The PDK used here is IHP SG13G2 with a modified .lib file: the timing, capacitance and power values were changed, while the .lef, .gds and wire RC files are unchanged. All results below are for the modified .lib, and differ from what the original PDK gives.

[config.mk]
export PLATFORM = ihp-sg13g2
export DESIGN_NAME = marble_launcher
export DESIGN_NICKNAME = d
export VERILOG_FILES = /design/src/rtl/marble_launcher.sv
export SDC_FILE = /design/constraint.sdc
export NUM_CORES = 1
export LEC_CHECK = 0
export BUFFER_PORTS_ARGS = -buffer_cell sg13g2_buf_2
export CORE_AREA = 22 22 85 88
export CTS_BUF_LIST = sg13g2_buf_4 sg13g2_buf_8
export DETAILED_ROUTE_END_ITERATION = 8
export DIE_AREA = 0 0 107 110
export LIB_FILES = /design/modified/sg13g2_stdcell_typ_1p20V_25C.lib
export PLACE_DENSITY = 0.68
export SYNTH_ARGS = -nofsm -noshare
export SYNTH_HDL_FRONTEND = slang
export SYNTH_SLANG_ARGS = --single-unit
[constraint.sdc]
create_clock -name clk -period 1.6 [get_ports clk]
set_input_delay 0.4 -clock clk [delete_from_list [all_inputs] [get_ports clk]]
set_output_delay 0.4 -clock clk [all_outputs]
set_load 0.005 [all_outputs]
[src/rtl/marble_launcher.sv]
// marble_launcher: marble source for the pulse-domain cell network.
// Holds a blue and a red hopper. On start, and later on each return-side
// lever trigger, it fires the next marble of the requested colour as a
// one-cycle pulse on o_left (blue) or o_right (red), LAUNCH_DELAY cycles
// after the request is accepted.
// Optional feature macro: MARBLE_LAUNCHER_RECYCLE_EN. When defined, a trigger
// accepted in FLIGHT returns the marble just flown to its hopper (saturating).
module marble_launcher #(
  parameter int BLUE_INIT    = 8,
  parameter int RED_INIT     = 8,
  parameter int CNT_W        = 4,
  parameter int LAUNCH_DELAY = 2
) (
  input  logic             clk,
  input  logic             rst,
  input  logic             start,
  input  logic             trig_left,
  input  logic             trig_right,
  input  logic             caught,
  input  logic             load,
  output logic             o_left,
  output logic             o_right,
  output logic [CNT_W-1:0] blue_count,
  output logic [CNT_W-1:0] red_count,
  output logic             busy,
  output logic             halted,
  output logic             empty,
  output logic             err_dual
);

  typedef enum logic [2:0] {IDLE, ARM, FIRE, FLIGHT, HALT} state_t;

  localparam int               DLY_W    = (LAUNCH_DELAY > 1) ? $clog2(LAUNCH_DELAY) : 1;
  localparam logic [DLY_W-1:0] DLY_LOAD = DLY_W'(LAUNCH_DELAY - 1);
  localparam logic [CNT_W-1:0] BLUE_RST = CNT_W'(BLUE_INIT);
  localparam logic [CNT_W-1:0] RED_RST  = CNT_W'(RED_INIT);

  // color: 0 = blue (left), 1 = red (right)
  state_t           state, state_nx;
  logic             color, color_nx;
  logic [DLY_W-1:0] dly, dly_nx;
  logic [CNT_W-1:0] blue_nx, red_nx;
  logic [CNT_W-1:0] blue_post, red_post;
  logic             empty_nx, err_nx;
  logic             want_red;
  logic [CNT_W-1:0] want_cnt;

  // Hopper counts as seen by a FLIGHT request, after any recycling of the
  // marble that was just fired.
`ifdef MARBLE_LAUNCHER_RECYCLE_EN
  localparam logic [CNT_W-1:0] CNT_MAX = '1;
  always_comb begin
    blue_post = blue_count;
    red_post  = red_count;
    if (!color && blue_count != CNT_MAX) blue_post = blue_count + 1'b1;
    if (color && red_count != CNT_MAX)   red_post  = red_count + 1'b1;
  end
`else
  always_comb begin
    blue_post = blue_count;
    red_post  = red_count;
  end
`endif

  // Left lever wins when both levers fire together.
  assign want_red = trig_right & ~trig_left;
  assign want_cnt = want_red ? red_post : blue_post;

  // Next-state and datapath updates; load overrides every state.
  always_comb begin
    state_nx = state;
    color_nx = color;
    dly_nx   = dly;
    blue_nx  = blue_count;
    red_nx   = red_count;
    empty_nx = empty;
    err_nx   = err_dual;
    if (load) begin
      state_nx = IDLE;
      color_nx = 1'b0;
      dly_nx   = '0;
      blue_nx  = BLUE_RST;
      red_nx   = RED_RST;
      empty_nx = 1'b0;
      err_nx   = 1'b0;
    end else begin
      case (state)
        IDLE: begin
          if (start) begin
            if (blue_count != '0) begin
              state_nx = ARM;
              color_nx = 1'b0;
              dly_nx   = DLY_LOAD;
            end else begin
              state_nx = HALT;
              empty_nx = 1'b1;
            end
          end
        end
        ARM: begin
          if (dly == '0) state_nx = FIRE;
          else           dly_nx   = dly - 1'b1;
        end
        FIRE: begin
          // Only reachable with a non-zero count, so this never wraps.
          if (color) red_nx  = red_count - 1'b1;
          else       blue_nx = blue_count - 1'b1;
          state_nx = FLIGHT;
        end
        FLIGHT: begin
          if (caught) begin
            state_nx = HALT;
          end else if (trig_left || trig_right) begin
            blue_nx = blue_post;
            red_nx  = red_post;
            if (trig_left && trig_right) err_nx = 1'b1;
            if (want_cnt != '0) begin
              state_nx = ARM;
              color_nx = want_red;
              dly_nx   = DLY_LOAD;
            end else begin
              state_nx = HALT;
              empty_nx = 1'b1;
            end
          end
        end
        HALT:    state_nx = HALT;
        default: state_nx = IDLE;
      endcase
    end
  end

  // State and datapath registers.
  always_ff @(posedge clk or posedge rst) begin
    if (rst) begin
      state      <= IDLE;
      color      <= 1'b0;
      dly        <= '0;
      blue_count <= BLUE_RST;
      red_count  <= RED_RST;
      empty      <= 1'b0;
      err_dual   <= 1'b0;
    end else begin
      state      <= state_nx;
      color      <= color_nx;
      dly        <= dly_nx;
      blue_count <= blue_nx;
      red_count  <= red_nx;
      empty      <= empty_nx;
      err_dual   <= err_nx;
    end
  end

  // Pulses and status are decodes of the registered state.
  assign o_left  = (state == FIRE) && !color;
  assign o_right = (state == FIRE) && color;
  assign busy    = (state == ARM) || (state == FIRE) || (state == FLIGHT);
  assign halted  = (state == HALT);

endmodule

[ihp-sg13g2_excerpts/config.mk]
# From ihp-sg13g2/config.mk (excerpt)
# A value set with ?= is a default, which the design's own settings replace.
export DONT_USE_CELLS += \
sg13g2_lgcp_1 \
sg13g2_sighold \
sg13g2_slgcp_1 \
sg13g2_dfrbp_2
export CORE_MARGIN ?= 17.5
export PLACE_DENSITY ?= 0.65
export MIN_ROUTING_LAYER    ?= Metal2
export MAX_ROUTING_LAYER    ?= Metal5
[ihp-sg13g2_excerpts/tech.lef]
# From ihp-sg13g2/lef/sg13g2_tech.lef (excerpt)
LAYER Metal1
  TYPE ROUTING ;
  DIRECTION HORIZONTAL ;
  PITCH 0.42 ;
  WIDTH 0.16 ;
END Metal1
LAYER Metal2
  TYPE ROUTING ;
  DIRECTION VERTICAL ;
  PITCH 0.48 ;
  WIDTH 0.20 ;
END Metal2
LAYER Metal3
  TYPE ROUTING ;
  DIRECTION HORIZONTAL ;
  PITCH 0.42 ;
  WIDTH 0.20 ;
END Metal3
LAYER Metal4
  TYPE ROUTING ;
  DIRECTION VERTICAL ;
  PITCH 0.48 ;
  WIDTH 0.20 ;
END Metal4
LAYER Metal5
  TYPE ROUTING ;
  DIRECTION HORIZONTAL ;
  PITCH 0.42 ;
  WIDTH 0.20 ;
END Metal5
# From ihp-sg13g2/lef/sg13g2_stdcell.lef (excerpt)
SITE CoreSite
  CLASS CORE ;
  SIZE 0.48 BY 3.78 ;
END CoreSite
[ihp-sg13g2_excerpts/setRC.tcl]
# From ihp-sg13g2/setRC.tcl (excerpt)
# kohm/um and pF/um, for estimates until the routed wires are extracted.
set_layer_rc -layer Metal2 -resistance 2.53519E-03 -capacitance 1.69121E-04
set_layer_rc -layer Metal3 -resistance 1.54329E-03 -capacitance 1.82832E-04
set_layer_rc -layer Metal4 -resistance 6.31424E-04 -capacitance 1.66454E-04
set_layer_rc -layer Metal5 -resistance 6.84051E-04 -capacitance 8.57431E-05
set_wire_rc -signal -resistance 2.07259E-03 -capacitance 1.73072E-04
set_wire_rc -clock -resistance 2.48603E-03 -capacitance 1.44812E-04
[ihp-sg13g2_excerpts/modified/cells.lib]
/* Modified .lib (not the original IHP SG13G2 values) */
/* Excerpt of the modified library that the flow read. Cells: for some kinds of gate, the type with
   the most total area after synthesis of run 1. Some cells of the worst setup path after synthesis
   of run 1 are included. Some of that path's arcs have their delay table, with only the index
   points near the path's slews and loads. Further tables are examples, with their first few index
   points only. Everything else is left out. */
/* /design/modified/sg13g2_stdcell_typ_1p20V_25C.lib (modified) */
library (sg13g2_stdcell_typ_1p20V_25C) {
  delay_model : table_lookup;
  capacitive_load_unit (1,pf);
  leakage_power_unit : "1pW";
  time_unit : "1ns";
  voltage_unit : "1V";
  nom_voltage : 1.2;
  power_lut_template (POWER_7x7ds1) {
    variable_1 : input_transition_time;
    variable_2 : total_output_net_capacitance;
  }
  lu_table_template (TIMING_DELAY_7x7ds1) {
    variable_1 : input_net_transition;
    variable_2 : total_output_net_capacitance;
  }
  power_lut_template (passive_POWER_7x1ds1) {
    variable_1 : input_transition_time;
  }
  cell (sg13g2_a21o_1) {
    area : 12.7008;
    cell_leakage_power : 153.547;
    pin (X) {
      direction : "output";
      function : "((A1*A2)+B1)";
      timing () {
        related_pin : "A1";
        timing_sense : positive_unate;
        timing_type : combinational;
        cell_rise (TIMING_DELAY_7x7ds1) {
          index_1 ("0.0186, 0.0966");
          index_2 ("0.001, 0.0234");
          values ( \
            "0.0524997, 0.098449", \
            "0.0758179, 0.121848" \
          );
        }
      }
    }
    pin (A1) {
      direction : "input";
      capacitance : 0.0026904;
    }
    pin (A2) {
      direction : "input";
      capacitance : 0.00277927;
    }
    pin (B1) {
      direction : "input";
      capacitance : 0.00260531;
    }
  }
  cell (sg13g2_and3_1) {
    area : 12.7008;
    cell_leakage_power : 168.661;
    pin (X) {
      direction : "output";
      function : "(A*B*C)";
      timing () {
        related_pin : "A";
        timing_sense : positive_unate;
        timing_type : combinational;
        cell_rise (TIMING_DELAY_7x7ds1) {
          index_1 ("0.0186, 0.0966, 0.174");
          index_2 ("0.001, 0.0234");
          values ( \
            "0.0872034, 0.160543", \
            "0.118049, 0.191883", \
            "0.140504, 0.215827" \
          );
        }
      }
    }
    pin (A) {
      direction : "input";
      capacitance : 0.00207929;
    }
    pin (B) {
      direction : "input";
      capacitance : 0.00206182;
    }
    pin (C) {
      direction : "input";
      capacitance : 0.00206843;
    }
  }
  cell (sg13g2_buf_16) {
    area : 45.36;
    cell_leakage_power : 1787.15;
    pin (X) {
      direction : "output";
      function : "A";
      timing () {
        related_pin : "A";
        timing_sense : positive_unate;
        timing_type : combinational;
        cell_rise (TIMING_DELAY_7x7ds1) {
          index_1 ("0.0186, 0.0966, 0.174");
          index_2 ("0.001, 0.3744");
          values ( \
            "0.0414175, 0.0961571", \
            "0.0692714, 0.124894", \
            "0.0873392, 0.144454" \
          );
        }
      }
    }
    pin (A) {
      direction : "input";
      capacitance : 0.0134694;
    }
  }
  cell (sg13g2_dfrbpq_1) {
    area : 48.9888;
    cell_leakage_power : 428.833;
    pin (Q) {
      direction : "output";
      function : "IQ";
      timing () {
        related_pin : "CLK";
        timing_sense : non_unate;
        timing_type : rising_edge;
        cell_rise (TIMING_DELAY_7x7ds1) {
          index_1 ("0.0186, 0.0966");
          index_2 ("0.001, 0.0234");
          values ( \
            "0.175069, 0.248143", \
            "0.217149, 0.290866" \
          );
        }
      }
    }
    pin (CLK) {
      direction : "input";
      capacitance : 0.00229883;
      internal_power () {
        rise_power (passive_POWER_7x1ds1) {
          index_1 ("0.0186, 0.0966");
          values ( \
            "0.0101631, 0.00980766" \
          );
        }
      }
    }
    pin (D) {
      direction : "input";
      capacitance : 0.00117828;
    }
    pin (RESET_B) {
      direction : "input";
      capacitance : 0.00422193;
    }
    ff (IQ,IQN) {
      clear : "RESET_B'";
      clocked_on : "CLK";
      next_state : "D";
    }
  }
  cell (sg13g2_inv_1) {
    area : 5.4432;
    cell_leakage_power : 64.2633;
    pin (Y) {
      direction : "output";
      function : "!(A)";
      timing () {
        related_pin : "A";
        timing_sense : negative_unate;
        timing_type : combinational;
        cell_rise (TIMING_DELAY_7x7ds1) {
          index_1 ("0.0186, 0.0966, 0.174");
          index_2 ("0.001, 0.0234");
          values ( \
            "0.0131614, 0.054334", \
            "0.0254934, 0.0815226", \
            "0.031654, 0.103059" \
          );
        }
      }
    }
    pin (A) {
      direction : "input";
      capacitance : 0.00352696;
    }
  }
  cell (sg13g2_nand3_1) {
    area : 9.072;
    pin (Y) {
      direction : "output";
      function : "!(A*B*C)";
      timing () {
        related_pin : "B";
        timing_sense : negative_unate;
        timing_type : combinational;
        cell_fall (TIMING_DELAY_7x7ds1) {
          index_1 ("0.0186, 0.0966, 0.174");
          index_2 ("0.001, 0.0234");
          values ( \
            "0.0522485, 0.18487", \
            "0.0777149, 0.218604", \
            "0.0945082, 0.249519" \
          );
        }
      }
    }
    pin (A) {
      direction : "input";
      capacitance : 0.0024478;
    }
    pin (B) {
      direction : "input";
      capacitance : 0.00255807;
    }
    pin (C) {
      direction : "input";
      capacitance : 0.00253229;
    }
  }
  cell (sg13g2_nand3b_1) {
    area : 12.7008;
    cell_leakage_power : 137.214;
    pin (Y) {
      direction : "output";
      function : "!(!A_N*B*C)";
      timing () {
        related_pin : "C";
        timing_sense : negative_unate;
        timing_type : combinational;
        cell_rise (TIMING_DELAY_7x7ds1) {
          index_1 ("0.0966, 0.174, 0.3294");
          index_2 ("0.001, 0.0234");
          values ( \
            "0.0608844, 0.13705", \
            "0.0782509, 0.171966", \
            "0.101467, 0.227347" \
          );
        }
      }
    }
    pin (A_N) {
      direction : "input";
      capacitance : 0.00188918;
    }
    pin (B) {
      direction : "input";
      capacitance : 0.00252713;
    }
    pin (C) {
      direction : "input";
      capacitance : 0.00254136;
    }
  }
  cell (sg13g2_nand4_1) {
    area : 10.8864;
    pin (Y) {
      direction : "output";
      function : "!(A*B*C*D)";
      timing () {
        related_pin : "D";
        timing_sense : negative_unate;
        timing_type : combinational;
        cell_fall (TIMING_DELAY_7x7ds1) {
          index_1 ("0.0186, 0.0966");
          index_2 ("0.001, 0.0234, 0.039");
          values ( \
            "0.0812972, 0.255672, 0.37577", \
            "0.106618, 0.284185, 0.404637" \
          );
        }
      }
    }
    pin (A) {
      direction : "input";
      capacitance : 0.00244038;
    }
    pin (B) {
      direction : "input";
      capacitance : 0.00255879;
    }
    pin (C) {
      direction : "input";
      capacitance : 0.00257471;
    }
    pin (D) {
      direction : "input";
      capacitance : 0.00254944;
    }
  }
  cell (sg13g2_nor2_1) {
    area : 7.2576;
    cell_leakage_power : 79.6066;
    pin (Y) {
      direction : "output";
      function : "!(A+B)";
      internal_power () {
        related_pin : "B";
        rise_power (POWER_7x7ds1) {
          index_1 ("0.0186, 0.0966, 0.174");
          index_2 ("0.001, 0.0234, 0.039");
          values ( \
            "0.00165321, 0.00196243, 0.00196429", \
            "0.00159147, 0.00177497, 0.00180125", \
            "0.00170552, 0.0017586, 0.00177269" \
          );
        }
      }
    }
    pin (A) {
      direction : "input";
      capacitance : 0.00310149;
    }
    pin (B) {
      direction : "input";
      capacitance : 0.00297744;
    }
  }
  cell (sg13g2_nor2b_1) {
    area : 9.072;
    pin (Y) {
      direction : "output";
      function : "!(A+!B_N)";
      timing () {
        related_pin : "B_N";
        timing_sense : positive_unate;
        timing_type : combinational;
        cell_rise (TIMING_DELAY_7x7ds1) {
          index_1 ("0.0186, 0.0966");
          index_2 ("0.001, 0.0234");
          values ( \
            "0.0661394, 0.186943", \
            "0.0969947, 0.218026" \
          );
        }
      }
    }
    pin (A) {
      direction : "input";
      capacitance : 0.00298195;
    }
    pin (B_N) {
      direction : "input";
      capacitance : 0.00231125;
    }
  }
  cell (sg13g2_nor3_1) {
    area : 9.072;
    pin (Y) {
      direction : "output";
      function : "!(A+B+C)";
      timing () {
        related_pin : "A";
        timing_sense : negative_unate;
        timing_type : combinational;
        cell_rise (TIMING_DELAY_7x7ds1) {
          index_1 ("0.0186, 0.0966");
          index_2 ("0.001, 0.0234");
          values ( \
            "0.0706253, 0.253554", \
            "0.0941528, 0.278745" \
          );
        }
      }
    }
    pin (A) {
      direction : "input";
      capacitance : 0.0030712;
    }
    pin (B) {
      direction : "input";
      capacitance : 0.00308271;
    }
    pin (C) {
      direction : "input";
      capacitance : 0.00295674;
    }
  }
  cell (sg13g2_o21ai_1) {
    area : 9.072;
    cell_leakage_power : 198.825;
    pin (Y) {
      direction : "output";
      function : "!((A1+A2)*B1)";
      timing () {
        related_pin : "A1";
        timing_sense : negative_unate;
        timing_type : combinational;
        cell_rise (TIMING_DELAY_7x7ds1) {
          index_1 ("0.0186, 0.0966");
          index_2 ("0.001, 0.0234");
          values ( \
            "0.0481259, 0.161011", \
            "0.0686508, 0.184343" \
          );
        }
      }
      internal_power () {
        related_pin : "B1";
        rise_power (POWER_7x7ds1) {
          index_1 ("0.0186, 0.0966, 0.174");
          index_2 ("0.001, 0.0234");
          values ( \
            "0.00108747, 0.00141724", \
            "0.000988987, 0.00126568", \
            "0.0010842, 0.0011728" \
          );
        }
      }
    }
    pin (A1) {
      direction : "input";
      capacitance : 0.00310183;
    }
    pin (A2) {
      direction : "input";
      capacitance : 0.00307335;
    }
    pin (B1) {
      direction : "input";
      capacitance : 0.00295286;
    }
  }
  cell (sg13g2_or4_1) {
    area : 14.5152;
    cell_leakage_power : 234.566;
    pin (X) {
      direction : "output";
      function : "(A+B+C+D)";
      timing () {
        related_pin : "A";
        timing_sense : positive_unate;
        timing_type : combinational;
        cell_rise (TIMING_DELAY_7x7ds1) {
          index_1 ("0.0186, 0.0966");
          index_2 ("0.001, 0.0234");
          values ( \
            "0.056742, 0.11524", \
            "0.0929292, 0.151299" \
          );
        }
      }
    }
    pin (A) {
      direction : "input";
      capacitance : 0.00245846;
    }
    pin (B) {
      direction : "input";
      capacitance : 0.00237229;
    }
    pin (C) {
      direction : "input";
      capacitance : 0.00234117;
    }
    pin (D) {
      direction : "input";
      capacitance : 0.00226318;
    }
  }
  cell (sg13g2_xnor2_1) {
    area : 14.5152;
    cell_leakage_power : 222.034;
    pin (Y) {
      direction : "output";
      function : "!(A^B)";
      timing () {
        related_pin : "A";
        timing_sense : non_unate;
        timing_type : combinational;
        cell_rise (TIMING_DELAY_7x7ds1) {
          index_1 ("0.0186, 0.0966, 0.174");
          index_2 ("0.001, 0.0234, 0.039");
          values ( \
            "0.0592917, 0.203192, 0.301218", \
            "0.0893122, 0.238255, 0.336678", \
            "0.107961, 0.26854, 0.367813" \
          );
        }
      }
    }
    pin (A) {
      direction : "input";
      capacitance : 0.0053407;
    }
    pin (B) {
      direction : "input";
      capacitance : 0.00483389;
    }
  }
}
Results with the modified .lib:
After elaboration in Yosys (flattened, before gate mapping)

Cells that the tools add are included.

Word-level logic and storage cells: 93
Register bits: 15
Output and inout bits: 14

Bitwise logic cells: 2
Reduce and logical (&&, ||, !) cells: 24
Multiplexer cells: 42
Add/subtract/negate cells: 3
Equality and inequality tests: 15

Operators by type and width:

| cell                                                   | count |
|---|---|
| 2-to-1 mux 4 bit                                       | 7 |
| 2-to-1 mux 1 bit                                       | 24 |
| inequality test 3 bit (second input constant)          | 8 |
| 2-to-1 mux 3 bit                                       | 7 |
| AND reduction 6 bit                                    | 3 |
| one-hot mux 3 bit (5 select lines)                     | 1 |
| nonzero test 4 bit                                     | 3 |
| nonzero test 2 bit                                     | 5 |
| subtractor 4 x 1 -> 4 bit (second input constant)      | 2 |
| equality test 3 x 2 -> 1 bit (second input constant)   | 2 |
| inequality test 4 bit (second input constant)          | 1 |
| one-hot mux 1 bit (2 select lines)                     | 2 |
| AND reduction 2 bit                                    | 2 |
| AND reduction 4 bit                                    | 1 |
| equality test 3 x 1 -> 1 bit (second input constant)   | 1 |
| equality test 3 bit (second input constant)            | 1 |
| logical AND 1 bit                                      | 3 |
| logical NOT 3 bit                                      | 1 |
| logical OR 1 bit                                       | 3 |
| one-hot mux 1 bit (3 select lines)                     | 1 |
| AND reduction 3 bit                                    | 1 |
| nonzero test 3 bit                                     | 1 |
| inequality test 2 x 1 -> 1 bit (second input constant) | 1 |
| inequality test 2 bit (second input constant)          | 1 |
| 4 further kinds                                        | 4 |

Longest topological paths before layout

Gate-level depths: netlist of run 1.

Word-level depth: 9
Gate-level depth with buffers: 7
Depth with buffers taken out: 5

Worst setup path before layout of run 1

Ideal clock, no wire load.

Kind: input-to-reg
From: input trig_right
To: register state[2]
Setup slack: 621 ps
Setup time: 142 ps
Arrival: 837 ps
Buffers on the path: 0
Stages on the path: 5
Path through: nor2b_1 -> nand4_1 -> nand3b_1 -> nand3_1 -> nor3_1

Longest elaborated chain between the ends: 8

RTL lines:

| item                               | RTL line | text |
|---|---|---|
| start: declaration                 | 18       | `input logic trig_right,` |
| AND 1 bit                          | 66       | `assign want_red = trig_right & ~trig_left;` |
| 2-to-1 mux 4 bit                   | 67       | `assign want_cnt = want_red ? red_post : blue_post;` |
| nonzero test 4 bit                 | 117      | `if (want_cnt != '0) begin` |
| 2-to-1 mux 3 bit                   | 117      |  |
| 2-to-1 mux 3 bit                   | 113      | `end else if (trig_left \|\| trig_right) begin` |
| 2-to-1 mux 3 bit                   | 111      | `if (caught) begin` |
| one-hot mux 3 bit (5 select lines) | 87       | `case (state)` |
| 2-to-1 mux 3 bit                   | 78       | `if (load) begin` |
| end signal: assignment             | 144      | `state <= state_nx;` |
| end: declaration                   | 39       | `state_t state, state_nx;` |

Parallel ways exist; a longest one is shown, timed or not. The select of a mux whose other input is x is not followed.
A chain may end at the register's enable or synchronous reset.

Final worst setup path of run 1

From: register state[1]
To: output o_right

Longest elaborated chain between the ends: 2

RTL lines:

| item                         | RTL line | text |
|---|---|---|
| equality test 3 x 2 -> 1 bit | 156      | `assign o_right = (state == FIRE) && color;` |
| logical AND 1 bit            | 156      |  |
| end: declaration             | 22       | `output logic o_right,` |

Every way passes these cells.

Use of the excerpt's cells after synthesis of run 1

Cells by type:

| cell type                     | count | total area (um2) |
|---|---|---|
| dfrbpq_1                      | 15    | 734.8 |
| nor2_1                        | 18    | 130.6 |
| o21ai_1                       | 10    | 90.7 |
| xnor2_1                       | 5     | 72.6 |
| nand3b_1                      | 5     | 63.5 |
| buf_16                        | 1     | 45.4 |
| nand3_1                       | 5     | 45.4 |
| inv_1                         | 8     | 43.5 |
| a21o_1                        | 3     | 38.1 |
| nor2b_1                       | 4     | 36.3 |
| nor3_1                        | 4     | 36.3 |
| nand4_1                       | 2     | 21.8 |
| or4_1                         | 1     | 14.5 |
| and3_1                        | 1     | 12.7 |
| types not in the excerpt (17) | 36    | 375.5 |
| total                         | 118   | 1761.7 |

Slew, load and delay along the worst setup path after synthesis of run 1

Ideal clock, no wire load.

Kind: input-to-reg
Arrival at the input port: 0.4000 ns

Arcs:

| cell type | arc      | edges        | input slew (ns) | output load (pF) | cell delay (ns) | arrival at the output (ns) |
|---|---|---|---|---|---|---|
| nor2b_1   | B_N -> Y | rise -> rise | 0.0000          | 0.0058           | 0.0849          | 0.4849 |
| nand4_1   | D -> Y   | rise -> fall | 0.0612          | 0.0053           | 0.1290          | 0.6139 |
| nand3b_1  | C -> Y   | fall -> rise | 0.0978          | 0.0026           | 0.0668          | 0.6806 |
| nand3_1   | B -> Y   | rise -> fall | 0.0465          | 0.0031           | 0.0741          | 0.7548 |
| nor3_1    | A -> Y   | fall -> rise | 0.0525          | 0.0012           | 0.0822          | 0.8370 |

Arrival: 0.8370 ns
Data required time: 1.4579 ns
Setup slack: 0.6208 ns

Results with the modified .lib:
==> summary.txt, run 1 <==
====================================================================================
Clock Skew                                                                0.00125 ns
Max-cap viol count                                                                 0
Setup repair after global routing missed its margin                               no
Seq/Total Area, Yosys                                                          0.417
Pins over their fanout limit                                                       0
Final period demand of the worst path                                        1.27 ns
Comb pwr share                                                                 0.200
Final antenna diode count                                                          0
Worst hold start                                                        empty$_DFFE_PP0P_
Max-Slew Margin vs Limit                                                       0.899
H-tree level count                                                                 2
Routed via count                                                                 880
Maximum buffer depth of the clock tree                                             2
Fmax                                                                       0.788 GHz
CTS tree                                                                       built
Warning count from the yosys run                                                   1
Share of the core filled with cells in the final layout                        0.493
Combined area of all synthesized cells                                      1760 um2
Max Slew Vio Count                                                                 0
Data required time at the worst endpoint                                     1.20 ns
List of cells traversed by the critical path                            nor2b_2, nand3b_1, inv_1, buf_2
Clk root buf                                                                   buf_4
Clock slew at reported path FFs                                              0.03 ns
Number of port buffers                                                            20
PostCTS Resize Cnt                                                                 0
Std-Cell Rows                                                                     17
Die ar.                                                                    11800 um2
PD cells                                                                  462 nW/um2
Dominant delay contributor by cell family on the critical path          simple AND/OR/NAND/NOR gates
Cells on Worst Hold Path                                                           2
Weighted congestion at the end of routability-driven global placement          0.482
Mean instance size in the synthesized netlist                               14.9 um2
Maximum number of pins on one net before global-route repair                       9
DRC                                                                                0
Portion of total power attributed to the clock network                         0.216
Remaining global-route overflow                                                    0
Category of the worst setup path launch point                                   flop
Cell internal power dissipation                                           0.000700 W
Metal3 wire length                                                           1.40 mm
Capture point of the worst reg-to-reg path                              red_count[3]$_DFFE_PP1P_
Bufs and invs on worst path                                                        2
Worst voltage drop across the vdd grid                                     0.00194 V
Result of the run                                                       finished clean
Metal2 wire length                                                           1.86 mm
Worst reg-to-reg path cell count                                                   5
Clock insertion delay at the later pin of the skew report                    0.13 ns
Crit path capture type                                                   output port
Sinks on the clock net                                                            15
First-pass GRT wire length                                                   5.43 mm
DRC violation total after the first TritonRoute iteration                         75
Synth cell types                                                                  31
Net count, final                                                                 153
Number of hold violations in the final report                                      0
Ratio of routed vias to standard cells                                          6.07
Fraction of layout instances using a drive strength above 1                    0.234
Highest-delay cell along the critical path                                  dfrbpq_1
Setup_tns                                                                       0 ns
Cells after synthesis                                                            118
Core Footprint                                                              4040 um2
Fraction of power consumed by sequential logic                                 0.585
Slew at the pin closest to its max-slew limit                               0.254 ns
Remaining antenna violation count after routing                                    0
Layout Area Growth over Synthesis                                              13.1%
Share of the clock period used by the worst path                               0.793
Crit path arrival time                                                       0.87 ns
Main flop type after synthesis                                              dfrbpq_1
Setup Fix Bufs, Post-CTS                                                           0
Mapped Nets                                                                      125
Share of total power consumed by net switching                                 0.240
Leakage power of the design                                                   158 nW
Detailed-routed wire length on Metal4                                         100 um
Via count of the first global-routing pass                                       911
Die X-Extent                                                                  107 um
Register bit count reported by yosys                                              15
Crit Path Category                                                        reg -> out
Final number of setup-violating endpoints                                          0
Count of pins on the block boundary                                               21
Worst reg-to-reg setup slack                                                 0.51 ns
NetSw                                                                     0.000221 W
Effective utilization at floorplan                                             0.436
Total of hold buffers inserted after clock tree synthesis                          0
CP max stage delay                                                           0.26 ns
Startpoint of the lowest-slack register-to-register path                state[1]$_DFFE_PP0P_
Worst min-delay path category                                             reg -> reg
Die boundary height                                                           110 um
Detailed Routing Iterations Pass 1                                                 4
Total wirelength of the detailed-routed design                               3.36 mm
Tapcells inserted                                                                  0
Routed length per placed instance                                            23.2 um
Initial antenna violation count                                                    0
Top layer used by detailed routing                                            Metal4
Critical Path Fanout Max                                                           7
GRT Overall Usage                                                             0.0435
Total CTS buffers                                                                  5
DPL Wire Length                                                              2.55 mm
Endpoint with the worst hold slack                                      empty$_DFFE_PP0P_
====================================================================================
[per-layer routing]
| metal | vias to the layer above | GRT usage |
|---|---|---|
| Metal4 | 0 | 0.00163 |
| Metal5 | - | 0 |
| Metal1 | 465 | - |
| Metal2 | 401 | 0.112 |
| Metal3 | 14 | 0.0656 |
[through the flow]
step	std cells	cell area [um2]	total power (W)	hold slack [ns]	setup WS (ns)
after floorplan	118	1760	0.000667	0.279	0.621
after global placement	139	1910	0.000722	0.285	0.463
after detailed placement	139	1910	0.000725	0.285	0.460
after CTS	145	1990	0.000923	0.300	0.330
after global routing	145	1990	0.000969	0.338	0.276
final	145	1990	0.000921	0.300	0.330
[cells in the mapped netlist, types with 3 or more instances]
library cell	number	area, um2
nor3_1	4	36.3
o21ai_1	10	90.7
nor2b_1	4	36.3
a21o_1	3	38.1
a21oi_1	4	36.3
xnor2_1	5	72.6
dfrbpq_1	15	735
nand3_1	5	45.4
buf_2	4	36.3
nor2_1	18	131
nand2_1	6	43.5
inv_1	8	43.5
nand3b_1	5	63.5
nand2b_1	5	45.4
[how the worst max path moves through the flow]
stage | cells past startpoint | from | end | slack, ns
2_1_floorplan | 5 | trig_right | state[2]$_DFFE_PP0P_ | 0.62
3_3_place_gp | 6 | trig_right | state[2]$_DFFE_PP0P_ | 0.46
3_5_place_dp | 6 | trig_right | state[2]$_DFFE_PP0P_ | 0.46
4_1_cts | 4 | state[1]$_DFFE_PP0P_ | o_right | 0.33
5_1_grt | 4 | state[1]$_DFFE_PP0P_ | o_right | 0.28
6_report | 4 | state[1]$_DFFE_PP0P_ | o_right | 0.33
[tightest hold or removal path: stages (launching register included)]
cell and delay (ns):
dfrbpq_1 0.19, nand2_1 0.03, o21ai_1 0.03
[sequential cells by signal, summed over array words and instances (netlist names)]
| signal | flops |
|---|---|
| err_dual | 1 |
| color | 1 |
| red_count | 4 |
| dly | 1 |
| state | 3 |
| blue_count | 4 |
| empty | 1 |
[layout by cell type, fill, tap and decap left out, types with 2 or more instances in the layout]
cell type  instances
o21ai_1           10
nand2b_1           5
nor4_2             2
nand4_1            2
nor2b_1            4
nand2_1            6
buf_1              8
nand3_1            5
a221oi_1           2
nor2_1            18
buf_2             20
a21o_1             3
a21oi_1            4
dfrbpq_1          15
nand3b_1           5
nor3_1             4
buf_4              6
inv_1              8
xnor2_1            5
nor4_1             2
[kinds of logic after synthesis]
group | count (synthesis) | share of synthesized area
compound gates | 20 | 0.116
flops | 15 | 0.417
simple gates | 63 | 0.346
xor+xnor | 5 | 0.0412
buf+inv | 15 | 0.0793
[cell type report]
| type | instances | area (um2) |
|---|---|---|
| sequential | 15 | 735 |
| inverter | 8 | 43.5 |
| clock buffer | 6 | 87.1 |
| fill | 250 | 2050 |
| multi-input combinational | 88 | 887 |
| timing repair buffer | 28 | 240 |
[power by group through the flow]
stage | combinational, W | clock [W] | sequential [W]
after floorplan | 0.000131 | 0 | 0.000536
after global placement | 0.000181 | 0 | 0.000541
after detailed placement | 0.000182 | 0 | 0.000543
final | 0.000184 | 0.000199 | 0.000539
after global routing | 0.000211 | 0.000215 | 0.000543
after CTS | 0.000185 | 0.000200 | 0.000539
No activity file was read; power rests on OpenSTA's default activity.
==> run 2, diff against run 1 <==
- PLACE_DENSITY: 0.68 -> 0.7
- clock period: 1.6 -> 1.1 ns (I/O delays scaled with it)
Results with the modified .lib:
==> run 2 against run 1 <==
Compared with the run above:
- first-iteration DRC count is 36% higher
- core utilization increased by 0.90 points
- final area increased by 1.8%
- largest power group unchanged
==> summary.txt, run 2 (synthesis gave the netlist of run 1 again) <==
====================================================================================
Result of the run                                                       finished clean
Std-Cell Rows                                                                     17
Cells on Worst Hold Path                                                           2
Share of the clock period used by the worst path                               0.909
Crit path capture type                                                   output port
Crit path arrival time                                                       0.73 ns
Final number of setup-violating endpoints                                          0
Max-Slew Margin vs Limit                                                       0.918
DRC                                                                                0
DRC violation total after the first TritonRoute iteration                        102
Worst voltage drop across the vdd grid                                     0.00373 V
Filler cells                                                                     254
Sinks on the clock net                                                            15
Cells after DPL                                                                  142
Maximum buffer depth of the clock tree                                             2
Commonest non-fill, non-tap cell in the layout                                 buf_2
Via count of the first global-routing pass                                       882
Crit path setup slack, layout                                               0.100 ns
NetSw                                                                     0.000313 W
Layout Area Growth over Synthesis                                              15.1%
Maximum number of pins on one net before global-route repair                       9
Setup repair after global routing missed its margin                               no
Highest-delay cell along the critical path                                  dfrbpq_1
CTS tree                                                                       built
Die ar.                                                                    11800 um2
PD cells                                                                  658 nW/um2
Clk root buf                                                                   buf_4
PostCTS Resize Cnt                                                                 0
Data required time at the worst endpoint                                     0.82 ns
Total of hold buffers inserted after clock tree synthesis                          0
Total wirelength of the detailed-routed design                               3.33 mm
Remaining antenna violation count after routing                                    0
Pins over their fanout limit                                                       0
Die boundary height                                                           110 um
Net count, final                                                                 158
Final antenna diode count                                                          0
Fmax                                                                        1.00 GHz
Clock insertion delay at the later pin of the skew report                    0.13 ns
Setup_tns                                                                       0 ns
Count of pins on the block boundary                                               21
Critical Path Fanout Max                                                           8
Clock Skew                                                                0.00174 ns
Ratio of routed vias to standard cells                                          6.04
Max Slew Vio Count                                                                 0
Category of the worst setup path launch point                                   flop
Fraction of power consumed by sequential logic                                 0.584
Tapcells inserted                                                                  0
Fraction of layout instances using a drive strength above 1                    0.227
Remaining global-route overflow                                                    0
Commonest non-fill, non-tap cells in the layout                         20 x buf_2, 18 x nor2_1, 15 x dfrbpq_1
CP max stage delay                                                           0.19 ns
Crit Path Category                                                        reg -> out
Weighted congestion at the end of routability-driven global placement          0.480
Core Footprint                                                              4040 um2
H-tree level count                                                                 2
Initial antenna violation count                                                    0
Leakage power of the design                                                   152 nW
Total CTS buffers                                                                  5
Share of total power consumed by net switching                                 0.234
Portion of total power attributed to the clock network                         0.208
Final period demand of the worst path                                        1.00 ns
Number of port buffers                                                            20
Comb pwr share                                                                 0.208
Post-route non-filler standard cell count                                        150
DPL Wire Length                                                              2.66 mm
Die X-Extent                                                                  107 um
Registers with the highest flip-flop counts                             blue_count: 4 flops, red_count: 4 flops, state: 3 flops
Max-cap viol count                                                                 0
Worst reg-to-reg path cell count                                                   6
Effective utilization at floorplan                                             0.436
Detailed Routing Iterations Pass 1                                                 4
Cell internal power dissipation                                            0.00102 W
Routed via count                                                                 906
Slew at the pin closest to its max-slew limit                               0.204 ns
Clock slew at reported path FFs                                              0.03 ns
List of cells traversed by the critical path                            buf_1, nor2_1, and2_1, buf_2
Post-Place Worst Slack                                                      0.116 ns
GRT Overall Usage                                                             0.0414
First-pass GRT wire length                                                   5.29 mm
Number of hold violations in the final report                                      0
Worst min-delay path category                                              in -> reg
Routed length per placed instance                                            22.2 um
====================================================================================
-- run 2: cell count changes in the layout (fill, tap and decap cells not counted), sizes merged --
cell / delta
buf: +5
-- run 2: final cells by class --
cell class / count / area [um2] / share of cell area
Clock buffer: 6 / 87.1 / 0.0429
Inverter: 8 / 43.5 / 0.0215
Multi-Input combinational cell: 88 / 887 / 0.437
Sequential cell: 15 / 735 / 0.362
Timing Repair Buffer: 33 / 276 / 0.136
-- run 2: stage by stage --
stage	cell area (um2)	total power, W	util	hold WS, ns
detailed placement	1930	0.00106	0.477	0.292
global placement	1930	0.00106	0.477	0.281
finish	2030	0.00134	0.502	0.274
global route	2030	0.00141	0.502	0.284
CTS	2010	0.00135	0.498	0.279
floorplan	1760	0.000971	-	0.279
-- run 2: path summary, 6_finish.rpt --
kind / start / endpoint / slack, ns
setup / recovery: state[1]$_DFFE_PP0P_ / halted / 0.1
hold / removal: load / blue_count[2]$_DFFE_PP0P_ / 0.27
setup reg to reg: blue_count[1]$_DFFE_PP0P_ / state[0]$_DFFE_PP0P_ / 0.12
hold reg to reg: empty$_DFFE_PP0P_ / empty$_DFFE_PP0P_ / 0.30
max in group asynchronous: rst / red_count[0]$_DFFE_PP0P_ / 0.54
min in group asynchronous: rst / blue_count[1]$_DFFE_PP0P_ / 0.38
-- run 2: power by group through the flow --
stage / sequential, W / combinational, W / clock (W)
CTS: 0.000781 / 0.000280 / 0.000288
floorplan: 0.000780 / 0.000191 / 0
finish: 0.000780 / 0.000278 / 0.000278
detailed placement: 0.000786 / 0.000278 / 0
global route: 0.000785 / 0.000317 / 0.000306
global placement: 0.000785 / 0.000271 / 0
-- run 2: worst max-delay path: cells and delay by family, from the launching register on --
| kind | cells | cell delay [ns] |
|---|---|---|
| buffers and inverters | 2 | 0.15 |
| DFF | 1 | 0.19 |
| and+or+nand+nor | 2 | 0.26 |
-- run 2: routing by layer --
layer	up-vias	track usage	part of all wire	routed length [um]
Metal1	478	-	-	-
Metal2	403	0.109	0.56	1870
Metal3	25	0.0615	0.41	1370
Metal4	0	0	0.028	94
Metal5	-	0	0	0
-- run 2: repair_timing --
item,4_1_cts,5_1_grt
endpoints found under the hold margin,0,0
setup endpoints to repair,0,1
setup buffers,0,2
==> run 3, diff against run 2 <==
- BUFFER_PORTS_ARGS: -buffer_cell sg13g2_buf_2 -> not set
- DONT_BUFFER_PORTS: not set -> 1
- PLACE_DENSITY: 0.7 -> not set
Results with the modified .lib:
==> run 3 against run 2 <==
Compared with the run above:
- via count fell by 8.2%
- critical path depth fell by 1
- sequential share of layout area rose by 3.2 points
- global-route usage barely moved
- worst hold slack got worse by 0.074 ns
- non-clock buffer count fell by 18
- final area fell by 8.2%
- worst setup slack got worse by 0.00086 ns
- clock skew rose by 0.0024 ns
- critical path type unchanged
- largest cell class unchanged
==> summary.txt, run 3 (synthesis gave the netlist of run 1 again) <==
====================================================================================
Commonest non-fill, non-tap cell in the layout                                nor2_1
Std-Cell Rows                                                                     17
Setup Fix Bufs, Post-CTS                                                           0
Registers with the highest flip-flop counts                             blue_count: 4 flops, red_count: 4 flops, state: 3 flops
Filler cells                                                                     265
Endpoint with the worst hold slack                                      blue_count[2]$_DFFE_PP0P_
Number of hold violations in the final report                                      0
Capture point of the worst reg-to-reg path                              empty$_DFFE_PP0P_
Fraction of layout instances using a drive strength above 1                    0.106
Worst reg-to-reg setup slack                                                 0.17 ns
Crit Path Category                                                        reg -> out
Detailed Routing Iterations Pass 1                                                 4
Ratio of routed vias to standard cells                                          6.30
Maximum buffer depth of the clock tree                                             2
Pins over their fanout limit                                                       0
Commonest non-fill, non-tap cells in the layout                         18 x nor2_1, 15 x dfrbpq_1, 15 x buf_1
GRT Overall Usage                                                             0.0410
Final number of setup-violating endpoints                                          0
Setup repair after global routing missed its margin                               no
Total wirelength of the detailed-routed design                               3.32 mm
Worst hold start                                                                load
Detailed-routed wire length on Metal4                                         109 um
Overall power                                                              0.00130 W
Data required time at the worst endpoint                                     0.82 ns
Result of the run                                                       finished clean
Max Slew Vio Count                                                                 0
List of cells traversed by the critical path                            buf_1, nor2_1, and2_1
H-tree level count                                                                 2
Core Footprint                                                              4040 um2
Metal3 track demand over resource in global routing                           0.0599
Initial antenna violation count                                                    0
Metal2 Use GR                                                                  0.109
Post-Place Cell Area                                                        1770 um2
Max-cap viol count                                                                 0
Die boundary height                                                           110 um
Die ar.                                                                    11800 um2
Metal3 wire length                                                           1.35 mm
Metal4 layer usage reported by global route                                        0
Worst voltage drop across the vdd grid                                     0.00195 V
Maximum number of pins on one net before global-route repair                      14
CTS tree                                                                       built
Net count, final                                                                 140
Leakage power of the design                                                   161 nW
Clk root buf                                                                   buf_4
Critical Path Fanout Max                                                           7
Final period demand of the worst path                                        1.00 ns
Layout Area Growth over Synthesis                                              5.66%
PD cells                                                                  696 nW/um2
Via count of the first global-routing pass                                       859
Highest-delay cell along the critical path                                  dfrbpq_1
Final hold slack                                                            0.200 ns
Remaining global-route overflow                                                    0
Share of the core filled with cells in the final layout                        0.461
Effective utilization at floorplan                                             0.436
DPL Wire Length                                                              2.66 mm
Clock insertion delay at the later pin of the skew report                    0.13 ns
Sinks on the clock net                                                            15
Final antenna diode count                                                          0
Clock slew at reported path FFs                                              0.03 ns
Count of pins on the block boundary                                               21
PostCTS Resize Cnt                                                                 0
Total CTS buffers                                                                  5
Slew at the pin closest to its max-slew limit                               0.176 ns
Total of hold buffers inserted after clock tree synthesis                          0
Worst reg-to-reg path cell count                                                   6
Clock Skew                                                                0.00413 ns
Category of the worst setup path launch point                                   flop
Number of port buffers                                                             0
Crit path capture type                                                   output port
Cells on Worst Hold Path                                                           1
Total non-filler cell area in the finished layout                           1860 um2
Share of the clock period used by the worst path                               0.910
Dominant delay contributor by cell family on the critical path          simple AND/OR/NAND/NOR gates
Most used routing layer in global routing                                     Metal2
Setup_tns                                                                       0 ns
Die X-Extent                                                                  107 um
First-pass GRT wire length                                                   5.26 mm
Remaining antenna violation count after routing                                    0
Startpoint of the lowest-slack register-to-register path                blue_count[1]$_DFFE_PP0P_
Routed length per placed instance                                            25.2 um
Weighted congestion at the end of routability-driven global placement          0.480
Tapcells inserted                                                                  0
Metal2 wire length                                                           1.86 mm
Bufs and invs on worst path                                                        1
DRC violation total after the first TritonRoute iteration                         97
Fmax                                                                       0.999 GHz
DRC                                                                                0
Crit path arrival time                                                       0.73 ns
Routed via count                                                                 832
CP max stage delay                                                           0.20 ns
Worst min-delay path category                                              in -> reg
Max-Slew Margin vs Limit                                                       0.930
====================================================================================
[run 3: cell count changes in the layout (fill, tap and decap cells not counted)]
cell,before,now
buf_1,13,15
buf_2,20,0
[run 3: per-stage QoR]
stage | std cells | setup slack, ns
floorplan | 118 | 0.246
global placement | 126 | 0.146
detailed placement | 126 | 0.163
CTS | 132 | 0.0790
global route | 132 | 0.00280
finish | 132 | 0.0991
[run 3: final cells by class]
class                      instances  area [um2]  area share
clock buffer                       6        87.1      0.0468
multi-input combinational         88         887       0.477
sequential                        15         735       0.395
timing repair buffer              15         109      0.0585
inverter                           8        43.5      0.0234
[run 3: worst reg2reg max path, stage by stage (launching register included)]
cell	delay (ns)
dfrbpq_1	0.23
nor2_2	0.08
nand3b_1	0.18
buf_1	0.09
o21ai_1	0.07
nand3_1	0.09
o21ai_1	0.07
[run 3: routing by layer]
layer / share of wire / up-vias
Metal3: 0.41 / 23
Metal5: 0 / -
Metal4: 0.033 / 0
Metal1: - / 438
Metal2: 0.56 / 371
[run 3: how the worst max path moves through the flow]
stage | startpoint | endpoint | slack, ns | cells past startpoint
after floorplan | trig_right | state[2]$_DFFE_PP0P_ | 0.25 | 5
after global placement | trig_right | state[2]$_DFFE_PP0P_ | 0.15 | 5
after detailed placement | trig_right | state[2]$_DFFE_PP0P_ | 0.16 | 5
after CTS | state[1]$_DFFE_PP0P_ | halted | 0.08 | 3
after global routing | state[1]$_DFFE_PP0P_ | halted | 0.003 | 3
final | state[1]$_DFFE_PP0P_ | halted | 0.1 | 3
[run 3: where the power goes]
| group | internal, W | switching [W] |
|---|---|---|
| clock network | 0.000159 | 0.000119 |
| registers | 0.000754 | 0.0000293 |
| logic | 0.0000871 | 0.000147 |
| total | 0.00100 | 0.000296 |
